$ cat src/rtl/sync_fifo_reg_ext.sv
// ---------------------------------------------------------------------------
// sync_fifo_reg_ext
//   Register-based single-clock FIFO for buffering between bus-side logic and
//   local datapaths. It supports any DEPTH >= 2, including depths that are not
//   powers of two.
//
//   There are two read modes:
//     - First-word-fall-through (FWFT_MODE == "TRUE"). The head word is shown
//       on o_rd_data while the FIFO is not empty, without a read request.
//     - Standard mode. A read registers the head word into o_rd_data, and
//       o_valid pulses high for one cycle.
//
//   Every status flag is registered. Each flag is computed from the next-state
//   count, so it is correct in the cycle after the clock edge.
//
// Ports
//   clk          clock, all logic on the rising edge
//   rst          asynchronous reset, active-high
//   i_flush      synchronous clear of pointers and count; takes priority over
//                i_wr and i_rd
//   i_wr         write request;  i_wr_data  write data
//   i_rd         read request
//   i_clr_err    clears the sticky o_overflow and o_underflow flags
//   o_rd_data    read data;  o_valid  o_rd_data holds a valid word
//   o_empty      count == 0
//   o_full       count == DEPTH
//   o_aempty     count <= AE_LEVEL
//   o_afull      count >= AF_LEVEL
//   o_count      number of entries currently stored
//   o_overflow   sticky flag: a write was attempted while full
//   o_underflow  sticky flag: a read was attempted while empty
// ---------------------------------------------------------------------------
module sync_fifo_reg_ext #(
    parameter string FWFT_MODE  = "TRUE",
    parameter int    DEPTH      = 8,
    parameter int    DATA_WIDTH = 16,
    parameter int    AF_LEVEL   = 6,
    parameter int    AE_LEVEL   = 2
) (
    input  logic                          clk,
    input  logic                          rst,
    input  logic                          i_flush,
    input  logic                          i_wr,
    input  logic [DATA_WIDTH-1:0]         i_wr_data,
    input  logic                          i_rd,
    input  logic                          i_clr_err,
    output logic [DATA_WIDTH-1:0]         o_rd_data,
    output logic                          o_valid,
    output logic                          o_empty,
    output logic                          o_full,
    output logic                          o_aempty,
    output logic                          o_afull,
    output logic [$clog2(DEPTH+1)-1:0]    o_count,
    output logic                          o_overflow,
    output logic                          o_underflow
);

    localparam int PTR_W = (DEPTH > 1) ? $clog2(DEPTH) : 1;
    localparam int CNT_W = $clog2(DEPTH + 1);
    localparam bit FWFT  = (FWFT_MODE == "TRUE");

    localparam logic [PTR_W-1:0] PTR_LAST = PTR_W'(DEPTH - 1);
    localparam logic [CNT_W-1:0] AF_CNT   = CNT_W'(AF_LEVEL);
    localparam logic [CNT_W-1:0] AE_CNT   = CNT_W'(AE_LEVEL);
    localparam logic [CNT_W-1:0] FULL_CNT = CNT_W'(DEPTH);

    // Storage array. It has no reset because its contents after reset do not
    // matter.
    logic [DATA_WIDTH-1:0] mem_q [DEPTH];

    logic [PTR_W-1:0]      w_ptr_q, w_ptr_d;
    logic [PTR_W-1:0]      r_ptr_q, r_ptr_d;
    logic [CNT_W-1:0]      count_q, count_d;
    logic                  empty_q, empty_d;
    logic                  full_q, full_d;
    logic                  aempty_q, aempty_d;
    logic                  afull_q, afull_d;
    logic                  overflow_q, overflow_d;
    logic                  underflow_q, underflow_d;
    logic [DATA_WIDTH-1:0] rd_data_q, rd_data_d;
    logic                  valid_q, valid_d;

    logic                  wr_acc;
    logic                  rd_acc;
    logic                  wr_en;
    logic                  rd_en;

    always_comb begin
        // A write to a full FIFO is refused even when a read is accepted in
        // the same cycle. A read from an empty FIFO is refused even when a
        // write is accepted in the same cycle.
        wr_acc = i_wr & ~full_q;
        rd_acc = i_rd & ~empty_q;
        // Flush cancels both accepted operations.
        wr_en  = wr_acc & ~i_flush;
        rd_en  = rd_acc & ~i_flush;

        w_ptr_d   = w_ptr_q;
        r_ptr_d   = r_ptr_q;
        count_d   = count_q;
        rd_data_d = rd_data_q;
        valid_d   = 1'b0;

        if (i_flush) begin
            w_ptr_d = '0;
            r_ptr_d = '0;
            count_d = '0;
        end else begin
            // Wrap explicitly so that depths which are not a power of two work.
            if (wr_en) begin
                w_ptr_d = (w_ptr_q == PTR_LAST) ? '0 : w_ptr_q + PTR_W'(1);
            end
            if (rd_en) begin
                r_ptr_d   = (r_ptr_q == PTR_LAST) ? '0 : r_ptr_q + PTR_W'(1);
                rd_data_d = mem_q[r_ptr_q];
                valid_d   = 1'b1;
            end
            count_d = count_q + CNT_W'(wr_en) - CNT_W'(rd_en);
        end

        empty_d  = (count_d == '0);
        full_d   = (count_d == FULL_CNT);
        aempty_d = (count_d <= AE_CNT);
        afull_d  = (count_d >= AF_CNT);

        // A new error takes priority over a clear in the same cycle.
        // Flush does not change the error flags.
        overflow_d  = (i_wr & full_q)  ? 1'b1 : (i_clr_err ? 1'b0 : overflow_q);
        underflow_d = (i_rd & empty_q) ? 1'b1 : (i_clr_err ? 1'b0 : underflow_q);
    end

    always_ff @(posedge clk or posedge rst) begin
        if (rst) begin
            w_ptr_q     <= '0;
            r_ptr_q     <= '0;
            count_q     <= '0;
            empty_q     <= 1'b1;
            full_q      <= 1'b0;
            aempty_q    <= 1'b1;
            afull_q     <= 1'b0;
            overflow_q  <= 1'b0;
            underflow_q <= 1'b0;
            rd_data_q   <= '0;
            valid_q     <= 1'b0;
        end else begin
            w_ptr_q     <= w_ptr_d;
            r_ptr_q     <= r_ptr_d;
            count_q     <= count_d;
            empty_q     <= empty_d;
            full_q      <= full_d;
            aempty_q    <= aempty_d;
            afull_q     <= afull_d;
            overflow_q  <= overflow_d;
            underflow_q <= underflow_d;
            rd_data_q   <= rd_data_d;
            valid_q     <= valid_d;
        end
    end

    always_ff @(posedge clk) begin
        if (wr_en) begin
            mem_q[w_ptr_q] <= i_wr_data;
        end
    end

`ifndef SYNTHESIS
    always_ff @(posedge clk) begin
        if (!rst && i_wr && full_q) begin
            $warning("sync_fifo_reg_ext: write while full, word dropped");
        end
        if (!rst && i_rd && empty_q) begin
            $warning("sync_fifo_reg_ext: read while empty, request ignored");
        end
    end
`endif

    // In FWFT mode, an empty FIFO drives zeros rather than stale storage.
    // This also makes the output read as zero straight after reset.
    assign o_rd_data   = FWFT ? (empty_q ? '0 : mem_q[r_ptr_q]) : rd_data_q;
    assign o_valid     = FWFT ? ~empty_q : valid_q;
    assign o_empty     = empty_q;
    assign o_full      = full_q;
    assign o_aempty    = aempty_q;
    assign o_afull     = afull_q;
    assign o_count     = count_q;
    assign o_overflow  = overflow_q;
    assign o_underflow = underflow_q;

endmodule

$ cat config.mk
export PLATFORM = ihp-sg13g2
export DESIGN_NAME = sync_fifo_reg_ext
export DESIGN_NICKNAME = d
export VERILOG_FILES = /design/src/rtl/sync_fifo_reg_ext.sv
export SDC_FILE = /design/constraint.sdc
export NUM_CORES = 1
export LEC_CHECK = 0
export BUFFER_PORTS_ARGS = -buffer_cell sg13g2_buf_4
export CAP_MARGIN = 40
export CORE_MARGIN = 20
export CORE_UTILIZATION = 40
export CTS_BUF_LIST = sg13g2_buf_4 sg13g2_buf_8
export DETAILED_ROUTE_END_ITERATION = 6
export PLACE_DENSITY_LB_ADDON = 0.3
export SLEW_MARGIN = 40
export SYNTH_ARGS = -nofsm -noshare
export SYNTH_HDL_FRONTEND = slang
export SYNTH_SLANG_ARGS = --single-unit
$ cat constraint.sdc
create_clock -name clk -period 1.1 [get_ports clk]
set_clock_uncertainty 0.15 [all_clocks]
set_input_delay 0.055 -clock clk [delete_from_list [all_inputs] [get_ports clk]]
set_output_delay 0.055 -clock clk [all_outputs]
set_load 0.05 [all_outputs]
$ cat ihp-sg13g2_excerpts/config.mk
# Excerpt of ihp-sg13g2/config.mk
# A value set with ?= is a default, which the design's own settings replace.
export DONT_USE_CELLS += \
sg13g2_lgcp_1 \
sg13g2_sighold \
sg13g2_slgcp_1 \
sg13g2_dfrbp_2
export MIN_ROUTING_LAYER    ?= Metal2
export MAX_ROUTING_LAYER    ?= Metal5
$ cat ihp-sg13g2_excerpts/tech.lef
# Excerpt of ihp-sg13g2/lef/sg13g2_tech.lef
LAYER Metal2
  TYPE ROUTING ;
  DIRECTION VERTICAL ;
  PITCH 0.48 ;
  WIDTH 0.20 ;
END Metal2
LAYER Metal3
  TYPE ROUTING ;
  DIRECTION HORIZONTAL ;
  PITCH 0.42 ;
  WIDTH 0.20 ;
END Metal3
LAYER Metal4
  TYPE ROUTING ;
  DIRECTION VERTICAL ;
  PITCH 0.48 ;
  WIDTH 0.20 ;
END Metal4
LAYER Metal5
  TYPE ROUTING ;
  DIRECTION HORIZONTAL ;
  PITCH 0.42 ;
  WIDTH 0.20 ;
END Metal5
# Excerpt of ihp-sg13g2/lef/sg13g2_stdcell.lef
SITE CoreSite
  CLASS CORE ;
  SIZE 0.48 BY 3.78 ;
END CoreSite
$ cat ihp-sg13g2_excerpts/setRC.tcl
# Excerpt of ihp-sg13g2/setRC.tcl
# Resistance in kohm and capacitance in pF, per um of wire. Final timing uses extracted values instead.
set_layer_rc -layer Metal2 -resistance 2.53519E-03 -capacitance 1.69121E-04
set_layer_rc -layer Metal3 -resistance 1.54329E-03 -capacitance 1.82832E-04
set_layer_rc -layer Metal4 -resistance 6.31424E-04 -capacitance 1.66454E-04
set_layer_rc -layer Metal5 -resistance 6.84051E-04 -capacitance 8.57431E-05
set_wire_rc -signal -resistance 2.07259E-03 -capacitance 1.73072E-04
set_wire_rc -clock -resistance 2.48603E-03 -capacitance 1.44812E-04
$ cat ihp-sg13g2_excerpts/cells.lib
/* Excerpt of the cell library that the flow read, with its values unchanged. Cells: for some kinds
   of gate, the type with the most total area after synthesis of the first run. Some cells of the
   worst setup path after layout of the first run are included. Delay tables are given for some arcs
   of that path, cut to the rows and columns near its slews and loads. Where several tables fit an
   arc's edges, the slowest sets its delay; tables that set no delay on this path are left out.
   Further tables are examples, with their first few index points only. Other cells, attributes and
   tables are omitted. */
/* ihp-sg13g2/lib/sg13g2_stdcell_typ_1p20V_25C.lib */
library (sg13g2_stdcell_typ_1p20V_25C) {
  delay_model : table_lookup;
  capacitive_load_unit (1,pf);
  leakage_power_unit : "1pW";
  time_unit : "1ns";
  voltage_unit : "1V";
  nom_temperature : 25;
  nom_voltage : 1.2;
  operating_conditions (sg13g2_stdcell_typ_1p20V_25C) {
    process : 1;
    temperature : 25;
    voltage : 1.2;
  }
  power_lut_template (POWER_7x7ds1) {
    variable_1 : input_transition_time;
    variable_2 : total_output_net_capacitance;
  }
  lu_table_template (TIMING_DELAY_7x7ds1) {
    variable_1 : input_net_transition;
    variable_2 : total_output_net_capacitance;
  }
  power_lut_template (passive_POWER_7x1ds1) {
    variable_1 : input_transition_time;
  }
  cell (sg13g2_a21oi_2) {
    area : 14.5152;
    pin (Y) {
      direction : "output";
      function : "!((A1*A2)+B1)";
      timing () {
        related_pin : "A1";
        timing_sense : negative_unate;
        timing_type : combinational;
        cell_fall (TIMING_DELAY_7x7ds1) {
          index_1 ("0.0186, 0.0966");
          index_2 ("0.001, 0.0468");
          values ( \
            "0.0360945, 0.133629", \
            "0.0637239, 0.17566" \
          );
        }
      }
    }
    pin (A1) {
      direction : "input";
      capacitance : 0.00581304;
    }
    pin (A2) {
      direction : "input";
      capacitance : 0.00608028;
    }
    pin (B1) {
      direction : "input";
      capacitance : 0.00564011;
    }
  }
  cell (sg13g2_buf_4) {
    area : 14.5152;
    pin (X) {
      direction : "output";
      function : "A";
      timing () {
        related_pin : "A";
        timing_sense : positive_unate;
        timing_type : combinational;
        cell_rise (TIMING_DELAY_7x7ds1) {
          index_1 ("0.0186, 0.0966");
          index_2 ("0.001, 0.0936, 0.156");
          values ( \
            "0.0708627, 0.146472, 0.190494", \
            "0.112562, 0.189354, 0.233147" \
          );
        }
      }
    }
    pin (A) {
      direction : "input";
      capacitance : 0.00370215;
    }
  }
  cell (sg13g2_buf_8) {
    area : 23.5872;
    cell_leakage_power : 692.69;
    pin (X) {
      direction : "output";
      function : "A";
      timing () {
        related_pin : "A";
        timing_sense : positive_unate;
        timing_type : combinational;
        cell_rise (TIMING_DELAY_7x7ds1) {
          index_1 ("0.0186, 0.0966, 0.174");
          index_2 ("0.001, 0.1872, 0.312");
          values ( \
            "0.0558704, 0.128711, 0.172578", \
            "0.0936785, 0.167695, 0.211413", \
            "0.118276, 0.194256, 0.23788" \
          );
        }
      }
    }
    pin (A) {
      direction : "input";
      capacitance : 0.00856578;
    }
  }
  cell (sg13g2_dfrbpq_1) {
    area : 48.9888;
    cell_leakage_power : 510.516;
    pin (Q) {
      direction : "output";
      function : "IQ";
    }
    pin (CLK) {
      direction : "input";
      capacitance : 0.00276968;
      internal_power () {
        rise_power (passive_POWER_7x1ds1) {
          index_1 ("0.0186, 0.0966");
          values ( \
            "0.0110468, 0.0106605" \
          );
        }
      }
    }
    pin (D) {
      direction : "input";
      capacitance : 0.00141962;
    }
    pin (RESET_B) {
      direction : "input";
      capacitance : 0.00508666;
    }
    ff (IQ,IQN) {
      clear : "RESET_B'";
      clocked_on : "CLK";
      next_state : "D";
    }
  }
  cell (sg13g2_dfrbpq_2) {
    area : 50.8032;
    pin (Q) {
      direction : "output";
      function : "IQ";
      timing () {
        related_pin : "CLK";
        timing_sense : non_unate;
        timing_type : rising_edge;
        cell_rise (TIMING_DELAY_7x7ds1) {
          index_1 ("0.0186, 0.0966, 0.174");
          index_2 ("0.001, 0.0468, 0.078");
          values ( \
            "0.167479, 0.239245, 0.282804", \
            "0.205028, 0.276785, 0.320311", \
            "0.230715, 0.302456, 0.345941" \
          );
        }
      }
    }
    pin (CLK) {
      direction : "input";
      capacitance : 0.00277906;
    }
    pin (D) {
      direction : "input";
      capacitance : 0.00142328;
    }
    pin (RESET_B) {
      direction : "input";
      capacitance : 0.00513072;
    }
    ff (IQ,IQN) {
      clear : "RESET_B'";
      clocked_on : "CLK";
      next_state : "D";
    }
  }
  cell (sg13g2_mux2_1) {
    area : 18.144;
    cell_leakage_power : 246.339;
    pin (X) {
      direction : "output";
      function : "(!S*A0)+(S*A1)";
      internal_power () {
        related_pin : "S";
        rise_power (POWER_7x7ds1) {
          index_1 ("0.0186, 0.0966");
          index_2 ("0.001, 0.0234");
          values ( \
            "0.00907677, 0.00945737", \
            "0.00898543, 0.00934673" \
          );
        }
      }
    }
    pin (A0) {
      direction : "input";
      capacitance : 0.00278055;
    }
    pin (A1) {
      direction : "input";
      capacitance : 0.00288461;
    }
    pin (S) {
      direction : "input";
      capacitance : 0.00505031;
    }
  }
  cell (sg13g2_mux4_1) {
    area : 38.1024;
    pin (X) {
      direction : "output";
      function : "(A0*(!S0*!S1))+(A1*(S0*!S1))+(A2*(!S0*S1))+(A3*(S0*S1))";
      timing () {
        related_pin : "S0";
        timing_sense : negative_unate;
        timing_type : combinational;
        when : "(A2 * !A3 * S1)";
        cell_fall (TIMING_DELAY_7x7ds1) {
          index_1 ("0.0186, 0.0966, 0.174");
          index_2 ("0.001, 0.0234");
          values ( \
            "0.194835, 0.275779", \
            "0.234428, 0.315231", \
            "0.259685, 0.3404" \
          );
        }
      }
    }
    pin (A0) {
      direction : "input";
      capacitance : 0.0027824;
    }
    pin (A1) {
      direction : "input";
      capacitance : 0.00275974;
    }
    pin (A2) {
      direction : "input";
      capacitance : 0.00278105;
    }
    pin (A3) {
      direction : "input";
      capacitance : 0.00284281;
    }
    pin (S0) {
      direction : "input";
      capacitance : 0.00824878;
    }
    pin (S1) {
      direction : "input";
      capacitance : 0.00501805;
    }
  }
  cell (sg13g2_nand2_2) {
    area : 10.8864;
    pin (Y) {
      direction : "output";
      function : "!(A*B)";
      timing () {
        related_pin : "B";
        timing_sense : negative_unate;
        timing_type : combinational;
        cell_rise (TIMING_DELAY_7x7ds1) {
          index_1 ("0.0186, 0.0966, 0.174");
          index_2 ("0.001, 0.0468");
          values ( \
            "0.0246127, 0.0903247", \
            "0.0487727, 0.133504", \
            "0.0611994, 0.168046" \
          );
        }
      }
    }
    pin (A) {
      direction : "input";
      capacitance : 0.00559162;
    }
    pin (B) {
      direction : "input";
      capacitance : 0.00571313;
    }
  }
}
Word-level counts from Yosys, hierarchy flattened
Memory sizes are Yosys's and may differ from the RTL's.
Index checks and enable logic that the tools add are counted.

operators by class
  add/sub/neg operators = 4
  $lt $le $gt $ge = 2
  eq/ne operators = 3
  muxes and demuxes = 13
  bitwise logic cells = 9
  reduce and logical (&&, ||, !) cells = 5

operators by type and width
  cell                                                                                  number
  3-bit 2-to-1 mux                                                                      6
  16-bit 2-to-1 mux                                                                     1
  2-bit nonzero test                                                                    4
  3-bit by 1-bit adder with 3-bit output (second input constant)                        2
  1-bit bitwise AND                                                                     6
  3-bit == test (second input constant)                                                 2
  1-bit 2-to-1 mux                                                                      5
  4-bit by 1-bit adder with 4-bit output                                                1
  4-bit == test (second input constant)                                                 1
  4-bit by 3-bit greater-or-equal comparator with 1-bit output (second input constant)  1
  4-bit by 2-bit <= comparator with 1-bit output (second input constant)                1
  4-bit logical NOT                                                                     1
  4-bit 2-to-1 mux                                                                      1
  4-bit by 1-bit subtractor with 4-bit output                                           1
  1-bit inverter                                                                        3

storage, ports and cells
  register bits = 16
  RAM bits = 128
  bits of input ports = 22
  output and inout port bits = 27
  logic and storage cells = 46
  memories = 1

memories
  memory  depth  width  read ports  clocked after memory_dff  wr ports  line  source
  mem_q   8      16     1           0                         1         69    logic [DATA_WIDTH-1:0] mem_q [DEPTH];

Depth between registers and ports, before layout
Gate-level depths: netlist of the first run.

  depth in word-level cells = 7
  gate-level depth with buffers = 7
  depth with buffers taken out = 5

Least setup slack after synthesis of the first run
Ideal clock, no wire load.

  path kind = reg2out
  start point = register empty_q (netlist: o_empty)
  end point = output port o_rd_data[10]
  data arrival time = 1.214 ns
  data required time = 0.895 ns
  slack = -0.319 ns
  cell stages (with the launch flop) = 4
  buffers on the path = 1
  path through = dfrbpq_1 > inv_1 > buf_1 > a21oi_1

between the ends
  longest elaborated chain between the ends = 1

RTL lines
  element                   line  source
  start: declaration        74    logic empty_q, empty_d;
  start signal: assignment  149   empty_q <= empty_d;
  16-bit 2-to-1 mux         179   assign o_rd_data = FWFT ? (empty_q ? '0 : mem_q[r_ptr_q]) : rd_data_q;
  end: declaration          47    output logic [DATA_WIDTH-1:0] o_rd_data,

No other way between the ends.

Final worst setup path of the first run
  start point = register r_ptr_q[0]
  end point = output port o_rd_data[7]

between the ends
  longest elaborated chain between the ends = 2

RTL lines
  element                   line  source
  start: declaration        72    logic [PTR_W-1:0] r_ptr_q, r_ptr_d;
  start signal: assignment  147   r_ptr_q <= r_ptr_d;
  memory 8 x 16 bit         -
  16-bit 2-to-1 mux         179

No other way between the ends.

Use of the excerpt's cells after synthesis of the first run
instances and area
  cell type                      number  area of all instances (um^2)
  dfrbpq_1                       144     7,054.4
  mux2_1                         128     2,322.4
  mux4_1                         32      1,219.3
  buf_8                          10      235.9
  buf_4                          7       101.6
  nand2_2                        2       21.8
  types not in the excerpt (30)  158     1,484.0
  total                          481     12,439.4

Worst setup path after layout of the first run, arc by arc
Extracted parasitics: loads include the wires, and delays are computed at the effective capacitance, not at the whole load.

start of the path
  path kind = reg2out
  clock arrival at the launching flip-flop = 0.3062 ns

arc by arc
  cell type  timing arc  edge in and out  input wire delay (ns)  input transition (ns)  fanout  load (pF)  arc delay (ns)
  dfrbpq_2   CLK -> Q    rise -> rise     0.0000                 0.0265                 2       0.0334     0.2215
  buf_8      A -> X      rise -> rise     0.0008                 0.0784                 5       0.0781     0.1147
  buf_4      A -> X      rise -> rise     0.0013                 0.0521                 1       0.0106     0.0966
  mux4_1     S0 -> X     rise -> fall     0.0001                 0.0292                 1       0.0109     0.2359
  nand2_2    B -> Y      fall -> rise     0.0002                 0.0614                 1       0.0074     0.0484
  a21oi_2    A1 -> Y     rise -> fall     0.0001                 0.0367                 1       0.0151     0.0734
  buf_8      A -> X      fall -> fall     0.0003                 0.0628                 1       0.0540     0.1023

at the end point
  data arrival time = 1.2031 ns
  data required time = 0.8950 ns
  slack = -0.3081 ns

==> results of run 1 <==
-- repair_timing --
action | in CTS | in global routing
gates resized for setup | 59 | 31
pin swaps | 13 | 12
endpoints found under the hold margin | 149 | 2
hold buffers | 21 | 1
setup endpoints to repair | 152 | 155
setup buffers | 15 | 6
-- power breakdown --
part           internal [uW]  total (uW)  switching, uW
clock network           3300        5030           1730
registers               8420        8770            353
logic                   2060        3570           1500
-- layout make-up --
cell class	instances	area, um^2
timing repair buffer	154	2720
tie	128	929
multi-input combinational	276	4870
fill	1506	13100
clock buffer	49	1160
clock inverter	16	87.1
inverter	8	47.2
sequential	144	7070
-- per-stage QoR --
step	TNS, ns	setup WS (ns)
floorplan	-14.73	-0.186
global placement	-15.33	-0.168
detailed placement	-16.26	-0.174
CTS	-26.47	-0.321
global route	-34.61	-0.376
finish	-24.03	-0.308
-- cells in the final DEF (no fill, tap or decap), drive strengths merged --
cell type    synthesis  final
xnor2                3      3
a21o                 2      2
and2                 2      2
tiehi                1    128
o21ai                5      5
nand4                1      1
nor2b                3      3
and4                 2      2
nand2               20     20
mux4                32     32
nand3b               2      2
a21oi               19     19
nor4                 3      3
or2                  1      1
nand2b              21     21
or4                  1      1
nand3                3      3
nor3                 6      6
mux2               129    129
inv                  8     24
dlygate4sd3          0     21
dfrbpq             144    144
nor2                11     11
a22oi                4      4
buf                 52    182
xor2                 6      6
-- flip-flops by register name (all words and copies together), names as in the netlist --
register	cells
r_ptr_q	3
w_ptr_q	3
o_overflow	1
o_empty	1
o_afull	1
mem_q	128
o_full	1
o_count	4
o_aempty	1
o_underflow	1
-- per-layer routing --
layer   global-route usage  vias up  part of all wire
Metal1                   -     2310                 -
Metal2               0.155     1996              0.53
Metal3               0.106       72              0.45
Metal4            0.000560        0             0.016
Metal5                   0        -                 0
-- cells by family after synthesis --
family | Yosys count
DFF | 144
muxes | 161
other | 1
and+or+nand+nor | 76
buffers and inverters | 60
AOI/OAI and AO/OA | 30
xor gates and xnor gates | 9
-- worst reg2reg max path, stage by stage, from the launching register on --
cell      delay, ns
dfrbpq_2       0.18
nor2b_2        0.09
buf_2          0.11
nand2_2        0.09
nor3_2         0.16
buf_2          0.14
buf_8          0.09
mux2_1         0.17
-- path summary, 6_finish.rpt --
path,end,slack (ns),cells after the start
worst max-delay path,o_rd_data[7],-0.31,6
worst min-delay path,w_ptr_q[0]$_DFFE_PP0P_,0.006,5
worst max register to register,mem_q[5][4]$_DFFE_PP_,-0.21,7
worst min register to register,o_overflow$_DFFE_PP0P_,0.16,2
max in group asynchronous,w_ptr_q[1]$_DFFE_PP0P_,0.29,4
min in group asynchronous,o_count[0]$_DFF_PP0_,0.32,3
==> load_flow_metrics.sql, run 1 <==
INSERT INTO impl_metrics (metric_group, metric, value, unit) VALUES
('yosys', 'synth_sequential_area_ratio', '0.567', ''),
('cells_and_area', 'instances_no_fill', '775', ''),
('routing', 'num_vias', '4378', ''),
('timing', 'max_freq', '0.710', 'GHz'),
('routing', 'metal3RoutedLength', '9990', 'um'),
('global_route', 'grt_pass1_vias', '4806', ''),
('global_route', 'overflow', '0', ''),
('setup_path', 'setup.worst_path.start', 'r_ptr_q[0]$_DFFE_PP0P_', ''),
('setup_path', 'worst-setup-path-type', 'register to output pin', ''),
('floorplanning', 'die_area', '0.0468', 'mm^2'),
('placed_design', 'placer_congestion_estimate', '0.515', ''),
('global_route', 'track_usage', '0.0640', ''),
('timing', 'setup_repair_after_global_routing_missed_its_margin', 'yes', ''),
('power', 'worst_ir_drop_vdd', '0.0118', 'V'),
('cts', 'cts_inserted_buffers', '49', ''),
('outcome', 'outcome', 'finished with violations', ''),
('setup_path', 'cpMostUsedCell', 'buf_8', ''),
('cts', 'cts_tree', 'built', ''),
('yosys', 'post_synth.cell_area_avg', '25.9', 'um^2'),
('setup_path', 'arrival', '1.20', 'ns'),
('timing', 'final-setup-viol-count', '151', ''),
('cells_and_area', 'layout.core_utilization', '0.563', ''),
('outcome', 'failed_checks', 'max-fanout violations, negative setup slack', ''),
('cts', 'max_root_sink_buffers', '3', ''),
('yosys', 'syn-cell-area', '0.0124', 'mm^2'),
('yosys', 'number_of_warning_messages_in_the_yosys_log', '1', ''),
('setup_path', 'start_kind', 'register', ''),
('cts', 'cts-htree-levels', '5', ''),
('power', 'pwr_cell_area', '1030', 'mW/mm^2'),
('routing', 'drt_iter0_drc', '169', ''),
('yosys', 'most_common_cell_in_the_netlist', 'dfrbpq_1', ''),
('timing', 'worst_pin_slew', '0.181', 'ns'),
('yosys', 'synth_comb_area_leader', 'multiplexers', ''),
('yosys', 'leading_post_synthesis_cells_by_cell_area', 'dfrbpq_1 (57%), mux2_1 (19%), mux4_1 (9.8%)', ''),
('yosys', 'dominantRegCellSynth', 'dfrbpq_1', ''),
('yosys', 'synth_simple_gate_area_share', '0.0573', ''),
('timing', 'hold_slack', '0.00644', 'ns'),
('cts', 'clock-root-buffer', 'buf_8', ''),
('timing', 'hold_viol_final', '0', ''),
('setup_path', 'critical-path-top-delay-family', 'buffers and inverters', ''),
('floorplanning', 'die_w', '216', 'um'),
('power', 'total_power', '17400', 'uW'),
('power', 'leakage_component_of_the_power', '0.971', 'uW'),
('routing', 'routed-wl-metal4', '357', 'um'),
('cells_and_area', 'nNetsFinal', '783', ''),
('placed_design', 'port_buffers', '48', ''),
('setup_path', 'setup.worst_path.end_class', 'output pin', ''),
('setup_path', 'crit_buf_inv', '3', ''),
('global_route', 'antenna_found_initial', '0', ''),
('run', 'max_cap_violations', '0', ''),
('placed_design', 'dp.cells', '674', ''),
('setup_path', 'r2r-start', 'o_full$_DFF_PP0_', ''),
('global_route', 'grt_first_pass_wirelength', '34400', 'um'),
('timing', 'maxSlewViolCount', '0', ''),
('cts', 'cts.sink_count', '144', ''),
('cells_and_area', 'finalInstanceArea', '0.0169', 'mm^2'),
('cts', 'clk_transition_reported_paths', '0.03', 'ns'),
('timing', 'setup_slack', '-0.308', 'ns'),
('timing', 'fanout_violations', '1', ''),
('hold_path', 'worstHoldPathType', 'input port to register', ''),
('setup_path', 'cp_max_fo', '5', ''),
('routing', 'post_route_drc_violation_count', '0', ''),
('routing', 'metal2Wirelength', '11700', 'um'),
('cells_and_area', 'layout-drive-gt1-share', '0.276', ''),
('cells_and_area', 'antennaDiodeCount', '0', ''),
('routing', 'firstDrtPassIters', '4', ''),
('floorplanning', 'start_util', '0.415', ''),
('timing', 'final.min_clock_period', '1.41', 'ns'),
('setup_path', 'required_worst_endpoint', '0.89', 'ns'),
('yosys', 'synth.top_cells.by_count', 'dfrbpq_1 (144), mux2_1 (128), mux4_1 (32)', ''),
('yosys', 'synth_top_area_frac', '0.567', '');
Note: power is estimated with default switching activity, not from simulation.
==> run 2: changes to the inputs <==
==> constraint.sdc (replaced) <==
create_clock -name clk -period 1.65 [get_ports clk]
set_clock_uncertainty 0.15 [all_clocks]
set_input_delay 0.0825 -clock clk [delete_from_list [all_inputs] [get_ports clk]]
set_output_delay 0.0825 -clock clk [all_outputs]
set_load 0.05 [all_outputs]
==> run 2 against run 1 <==
- the flow finishes with violations (max-fanout violations)
- first-iteration DRC count fell by 27%
- total power fell by 36%
- flip-flop and latch count did not move
- global-route usage fell by 0.25 points
- critical path type unchanged
- largest power group unchanged
- highest routed layer unchanged
==> load_flow_metrics.sql, run 2 (synthesis results as in run 1) <==
INSERT INTO impl_metrics (metric_group, metric, value, unit) VALUES
('floorplanning', 'floorplan.tapcells', '0', ''),
('placed_design', 'placer_congestion_estimate', '0.503', ''),
('timing', 'worst_pin_slew', '0.312', 'ns'),
('cells_and_area', 'nNetsFinal', '747', ''),
('floorplanning', 'start_util', '0.415', ''),
('floorplanning', 'die_area', '0.0468', 'mm^2'),
('placed_design', 'port_buffers', '48', ''),
('power', 'worst_ir_drop_vdd', '0.00674', 'V'),
('setup_path', 'crit_chain', 'buf_4 > mux4_1 > nand2b_1 > a21oi_1 > buf_4', ''),
('cells_and_area', 'final_common_cell', 'dfrbpq_1', ''),
('cts', 'insertion_delay', '0.30', 'ns'),
('timing', 'final.min_clock_period', '1.54', 'ns'),
('global_route', 'grt_first_pass_wirelength', '33000', 'um'),
('power', 'pwr_cell_area', '721', 'mW/mm^2'),
('cts', 'cts_tree', 'built', ''),
('placed_design', 'placed_cell_area', '0.0138', 'mm^2'),
('setup_path', 'crit_path_top_delay_cell', 'dfrbpq_2', ''),
('placed_design', 'hpwl', '15300', 'um'),
('global_route', 'overflow', '0', ''),
('setup_path', 'crit_buf_inv', '2', ''),
('cells_and_area', 'instances_no_fill', '739', ''),
('cells_and_area', 'mostFrequentLayoutCells', 'dfrbpq_1 (142), mux2_1 (128), tiehi (128)', ''),
('timing', 'hold_slack', '0.164', 'ns'),
('routing', 'firstDrtPassIters', '4', ''),
('timing', 'max_freq', '0.649', 'GHz'),
('outcome', 'failed_checks', 'max-fanout violations', ''),
('timing', 'min_period_over_period', '0.934', ''),
('setup_path', 'start_kind', 'register', ''),
('timing', 'setup_repair_after_global_routing_missed_its_margin', 'no', ''),
('cells_and_area', 'layout.core_utilization', '0.516', ''),
('setup_path', 'cpMostUsedCell', 'buf_4', ''),
('timing', 'maxSlewViolCount', '0', ''),
('cts', 'clk_transition_reported_paths', '0.02', 'ns'),
('global_route', 'track_usage', '0.0615', ''),
('cells_and_area', 'finalInstanceArea', '0.0155', 'mm^2'),
('routing', 'post_route_drc_violation_count', '0', ''),
('cells_and_area', 'registers.top_by_ff_count', 'mem_q', ''),
('outcome', 'outcome', 'finished with violations', ''),
('routing', 'post_drt_via_cell_ratio', '5.61', ''),
('setup_path', 'cp_max_fo', '8', ''),
('cts', 'cts-htree-levels', '5', ''),
('routing', 'wl_per_cell', '28.7', 'um'),
('setup_path', 'arrival', '1.31', 'ns'),
('setup_path', 'required_worst_endpoint', '1.42', 'ns'),
('run', 'max_cap_violations', '0', ''),
('cells_and_area', 'largest_register_ff_count', '128', ''),
('floorplanning', 'std_cell_rows', '45', ''),
('floorplanning', 'chipHeight', '216', 'um'),
('global_route', 'grt_start_max_net_pins', '17', ''),
('setup_path', 'setup.worst_path.end_class', 'output pin', ''),
('floorplanning', 'core', '0.0300', 'mm^2'),
('floorplanning', 'num_io_pins', '49', ''),
('timing', 'hold_viol_final', '0', ''),
('routing', 'drt_iter0_drc', '123', ''),
('setup_path', 'timing.critical_path.slowest_cell_delay', '0.25', 'ns'),
('setup_path', 'critical-path-top-delay-family', 'buffers and inverters', ''),
('cts', 'clock-root-buffer', 'buf_8', ''),
('floorplanning', 'die_w', '216', 'um'),
('cells_and_area', 'antennaDiodeCount', '0', ''),
('setup_path', 'worst-setup-path-type', 'register to output pin', ''),
('timing', 'finalSetupTns', '0', 'ns'),
('timing', 'final-setup-viol-count', '0', ''),
('routing', 'routed_wirelength', '21200', 'um'),
('cts', 'cts_inserted_buffers', '49', ''),
('hold_path', 'worstHoldPathType', 'register to register', ''),
('cells_and_area', 'synthToLayoutAreaGrowth', '24.4', '%'),
('timing', 'fanout_violations', '1', ''),
('global_route', 'grt_pass1_vias', '4658', ''),
('power', 'leakage_component_of_the_power', '1.01', 'uW'),
('cells_and_area', 'layout-drive-gt1-share', '0.169', ''),
('placed_design', 'dp.cells', '652', ''),
('routing', 'final_antenna_net_count', '0', ''),
('cts', 'max_root_sink_buffers', '3', ''),
('global_route', 'antenna_found_initial', '0', ''),
('timing', 'relSlewSlack', '0.876', ''),
('cells_and_area', 'fillerInstances', '1601', ''),
('cts', 'cts.sink_count', '144', ''),
('routing', 'num_vias', '4146', '');
run 2: cell types whose count changed in the layout (fill, tap and decap cells not counted), sizes merged:
| cell | delta |
|---|---|
| dlygate4sd3 | +1 |
| buf | -37 |
run 2: worst paths after layout:
kind / start / endpoint / slack [ns] / cells past startpoint
max: r_ptr_q[0]$_DFFE_PP0P_ / o_rd_data[5] / 0.11 / 5
max in group asynchronous: rst / w_ptr_q[2]$_DFFE_PP0P_ / 0.82 / 4
min: mem_q[0][6]$_DFFE_PP_ / mem_q[0][6]$_DFFE_PP_ / 0.16 / 1
min in group asynchronous: rst / o_count[3]$_DFF_PP0_ / 0.23 / 3
min reg2reg: mem_q[0][6]$_DFFE_PP_ / mem_q[0][6]$_DFFE_PP_ / 0.16 / 1
max reg2reg: o_full$_DFF_PP0_ / mem_q[4][9]$_DFFE_PP_ / 0.18 / 6
run 2: what timing repair did:
| item | CTS | global route |
|---|---|---|
| gates cloned | 0 | 0 |
| setup endpoints to repair | 12 | 9 |
| setup buffers | 0 | 0 |
| endpoints found under the hold margin | 138 | 0 |
| gates resized for setup | 2 | 7 |
| hold buffers | 22 | 0 |
run 2: metal layers:
metal / vias to the layer above / wire, um / GRT usage
Metal5: - / 0 / 0
Metal2: 1880 / 11700 / 0.153
Metal4: 0 / 167 / 0.0000934
Metal1: 2231 / - / -
Metal3: 35 / 9360 / 0.0990
run 2: power by group:
| part | total [uW] | internal [uW] | switching, uW |
|---|---|---|---|
| registers | 5860 | 5610 | 250 |
| logic | 1960 | 1060 | 901 |
| clock network | 3340 | 2200 | 1140 |
| total | 11200 | 8870 | 2290 |
run 2: layout make-up:
class                           instances  area, um^2  share of cell area
Clock buffer                           49        1160              0.0747
Inverter                                8        43.5             0.00281
Clock inverter                         16        87.1             0.00563
Timing Repair Buffer                  118        1510              0.0975
Multi-Input combinational cell        276        4690               0.303
Tie cell                              128         929              0.0600
Sequential cell                       144        7060               0.456
run 2: metrics by stage:
step / total power (uW) / setup WS [ns]
after floorplan: 7240 / 0.204
after global routing: 11600 / 0.0102
after CTS: 11200 / 0.00779
final: 11200 / 0.109
after detailed placement: 7810 / 0.156
after global placement: 7760 / 0.187
==> run 3: changes to the inputs <==
--- a/config.mk
+++ b/config.mk
@@ -11,7 +11,9 @@
 export CORE_UTILIZATION = 40
 export CTS_BUF_LIST = sg13g2_buf_4 sg13g2_buf_8
 export DETAILED_ROUTE_END_ITERATION = 6
+export GPL_TIMING_DRIVEN = 0
 export PLACE_DENSITY_LB_ADDON = 0.3
+export RECOVER_POWER = 25
 export SLEW_MARGIN = 40
 export SYNTH_ARGS = -nofsm -noshare
 export SYNTH_HDL_FRONTEND = slang
==> run 3 against run 2 <==
- the flow still finishes with violations (max-fanout violations)
- core utilization increased by 1.1 points
- die area unchanged
- flip-flop and latch count stayed put
- critical path depth is 2 higher
- non-clock buffer count rose by 19
- combinational power increased by 5%
- worst hold slack worse by 0.11 ns
- clock power hardly changed
- sequential power about the same
- wire length increased by 11%
- total power grew 0.63%
==> load_flow_metrics.sql, run 3 (synthesis results as in run 1) <==
INSERT INTO impl_metrics (metric_group, metric, value, unit) VALUES
('placed_design', 'dp.cells', '664', ''),
('global_route', 'track_usage', '0.0685', ''),
('global_route', 'antenna_found_initial', '0', ''),
('placed_design', 'hpwl', '17000', 'um'),
('placed_design', 'pre_cts_slack', '-0.233', 'ns'),
('cts', 'cts.sink_count', '144', ''),
('cts', 'cts-htree-levels', '5', ''),
('hold_path', 'min_delay_worst_endpoint', 'w_ptr_q[1]$_DFFE_PP0P_', ''),
('floorplanning', 'chipHeight', '216', 'um'),
('timing', 'fanout_violations', '1', ''),
('routing', 'post_route_drc_violation_count', '0', ''),
('timing', 'final.min_clock_period', '1.56', 'ns'),
('floorplanning', 'start_util', '0.415', ''),
('routing', 'drt_iter0_drc', '181', ''),
('setup_path', 'reg2reg_setup_slack', '0.10', 'ns'),
('routing', 'routed_wirelength', '23600', 'um'),
('floorplanning', 'floorplan.tapcells', '0', ''),
('routing', 'final_antenna_net_count', '0', ''),
('floorplanning', 'die_area', '0.0468', 'mm^2'),
('cells_and_area', 'layout.core_utilization', '0.527', ''),
('floorplanning', 'num_io_pins', '49', ''),
('global_route', 'globalRoute.busiestLayer', 'Metal2', ''),
('floorplanning', 'std_cell_rows', '45', ''),
('outcome', 'failed_checks', 'max-fanout violations', ''),
('cells_and_area', 'largest_register_ff_count', '128', ''),
('global_route', 'grt_pass1_vias', '4828', ''),
('hold_path', 'hold-path-cell-count', '6', ''),
('timing', 'min_period_over_period', '0.945', ''),
('setup_path', 'r2r-start', 'o_full$_DFF_PP0_', ''),
('timing', 'hold_viol_final', '0', ''),
('cells_and_area', 'registers.top_by_ff_count', 'mem_q', ''),
('setup_path', 'setup.worst_path.end_class', 'output pin', ''),
('timing', 'max_freq', '0.642', 'GHz'),
('global_route', 'grtUsagemetal4', '0', ''),
('setup_path', 'cp_max_fo', '8', ''),
('outcome', 'outcome', 'finished with violations', ''),
('timing', 'final-setup-viol-count', '0', ''),
('run', 'max_cap_violations', '0', ''),
('setup_path', 'rr_endpoint', 'mem_q[4][14]$_DFFE_PP_', ''),
('routing', 'wl_per_cell', '31.1', 'um'),
('cells_and_area', 'layout-drive-gt1-share', '0.172', ''),
('power', 'leakage_component_of_the_power', '1.01', 'uW'),
('setup_path', 'timing.critical_path.slowest_cell_delay', '0.21', 'ns'),
('global_route', 'grt_start_max_net_pins', '17', ''),
('setup_path', 'crit_chain', 'buf_8 > buf_8 > buf_8 > mux4_1 > nand2b_1 > a21oi_2 > buf_4', ''),
('timing', 'maxSlewViolCount', '0', ''),
('timing', 'setup_slack', '0.0913', 'ns'),
('setup_path', 'worst-setup-path-type', 'register to output pin', ''),
('floorplanning', 'core', '0.0300', 'mm^2'),
('floorplanning', 'die_w', '216', 'um'),
('global_route', 'grt_first_pass_wirelength', '35900', 'um'),
('cells_and_area', 'mostFrequentLayoutCells', 'dfrbpq_1 (141), mux2_1 (128), tiehi (128)', ''),
('cells_and_area', 'final_common_cell', 'dfrbpq_1', ''),
('cts', 'clock-root-buffer', 'buf_8', ''),
('power', 'pwr_cell_area', '710', 'mW/mm^2'),
('power', 'worst_ir_drop_vdd', '0.0145', 'V'),
('global_route', 'overflow', '0', ''),
('placed_design', 'port_buffers', '31', ''),
('setup_path', 'required_worst_endpoint', '1.42', 'ns'),
('timing', 'finalSetupTns', '0', 'ns'),
('cts', 'max_root_sink_buffers', '3', ''),
('cts', 'cts_inserted_buffers', '49', ''),
('global_route', 'metal2_grt_util', '0.164', ''),
('hold_path', 'worstHoldPathType', 'input port to register', ''),
('timing', 'setup_repair_after_global_routing_missed_its_margin', 'no', ''),
('cells_and_area', 'instances_no_fill', '758', ''),
('setup_path', 'start_kind', 'register', ''),
('cells_and_area', 'antennaDiodeCount', '0', ''),
('cts', 'insertion_delay', '0.31', 'ns'),
('cells_and_area', 'nNetsFinal', '766', ''),
('cells_and_area', 'fillerInstances', '1571', ''),
('setup_path', 'crit_path_top_delay_cell', 'mux4_1', ''),
('timing', 'hold_slack', '0.0582', 'ns'),
('setup_path', 'cpMostUsedCell', 'buf_8', ''),
('timing', 'relSlewSlack', '0.899', ''),
('setup_path', 'reg2regPathDepth', '9', ''),
('routing', 'num_vias', '4311', ''),
('setup_path', 'arrival', '1.33', 'ns'),
('global_route', 'grt.metal3_usage', '0.115', ''),
('placed_design', 'placer_congestion_estimate', '0.503', ''),
('hold_path', 'hold_start', 'i_wr', ''),
('routing', 'firstDrtPassIters', '4', ''),
('timing', 'worst_pin_slew', '0.252', 'ns'),
('routing', 'post_drt_via_cell_ratio', '5.69', ''),
('cells_and_area', 'synthToLayoutAreaGrowth', '27.1', '%'),
('cts', 'clk_transition_reported_paths', '0.03', 'ns'),
('cts', 'cts_tree', 'built', '');
[run 3: cell count changes in the layout (fill, tap and decap cells not counted), moves of 2 or more]
| cell | delta |
|---|---|
| buf_2 | +3 |
| buf_1 | +14 |
| nand2_1 | +2 |
| a21oi_1 | -2 |
| nand2_2 | -2 |
| a21oi_2 | +2 |
| buf_8 | +16 |
| buf_4 | -16 |
[run 3: worst max path at each step]
stage | slack [ns] | end | from | cells past startpoint
2_1_floorplan | 0.20 | o_rd_data[10] | o_empty$_DFF_PP1_ | 3
3_3_place_gp | 0.08 | o_rd_data[5] | r_ptr_q[1]$_DFFE_PP0P_ | 6
3_5_place_dp | -0.23 | mem_q[3][10]$_DFFE_PP_ | i_wr | 10
4_1_cts | -0.02 | o_rd_data[5] | r_ptr_q[1]$_DFFE_PP0P_ | 6
5_1_grt | 0.01 | mem_q[4][13]$_DFFE_PP_ | o_full$_DFF_PP0_ | 9
6_report | 0.09 | o_rd_data[5] | r_ptr_q[0]$_DFFE_PP0P_ | 7
[run 3: what timing repair did]
action / CTS / global route
hold endpoints to repair: 135 / 0
hold buffers: 22 / 0
pin swaps: 1 / 1
setup buffers: 2 / 6
gates resized for setup: 37 / 23
setup endpoints to repair: 69 / 75
gates cloned: 0 / 0
[run 3: area by class of cell]
class | instances | area, um^2 | area share
Inverter | 8 | 45.4 | 0.00287
Buffer | 51 | 699 | 0.0442
Multi-Input combinational cell | 276 | 4680 | 0.296
Clock buffer | 49 | 1160 | 0.0731
Sequential cell | 144 | 7060 | 0.447
Tie cell | 128 | 929 | 0.0588
Timing Repair Buffer | 86 | 1140 | 0.0724
Clock inverter | 16 | 87.1 | 0.00551
[run 3: power by group]
| part | switching [uW] | internal [uW] |
|---|---|---|
| registers | 228 | 5610 |
| logic | 963 | 1090 |
| clock network | 1140 | 2200 |
[run 3: through the flow]
step / cell area, um^2 / total power (uW)
5_1_grt: 15800 / 11600
2_1_floorplan: 13400 / 7240
3_3_place_gp: 13800 / 7730
4_1_cts: 15800 / 11300
3_5_place_dp: 14000 / 7840
6_report: 15800 / 11200
[run 3: critical path: cells and delay by family (launching register included)]
kind            cells  cell delay [ns]
mux                 1             0.21
simple gates        1             0.08
buf+inv             4             0.44
flops               1             0.18
compound gates      1             0.11
[run 3: layer usage]
layer / wire [um] / vias to the layer above
Metal5: 0 / -
Metal4: 242 / 0
Metal3: 10600 / 44
Metal2: 12700 / 1985
Metal1: - / 2282
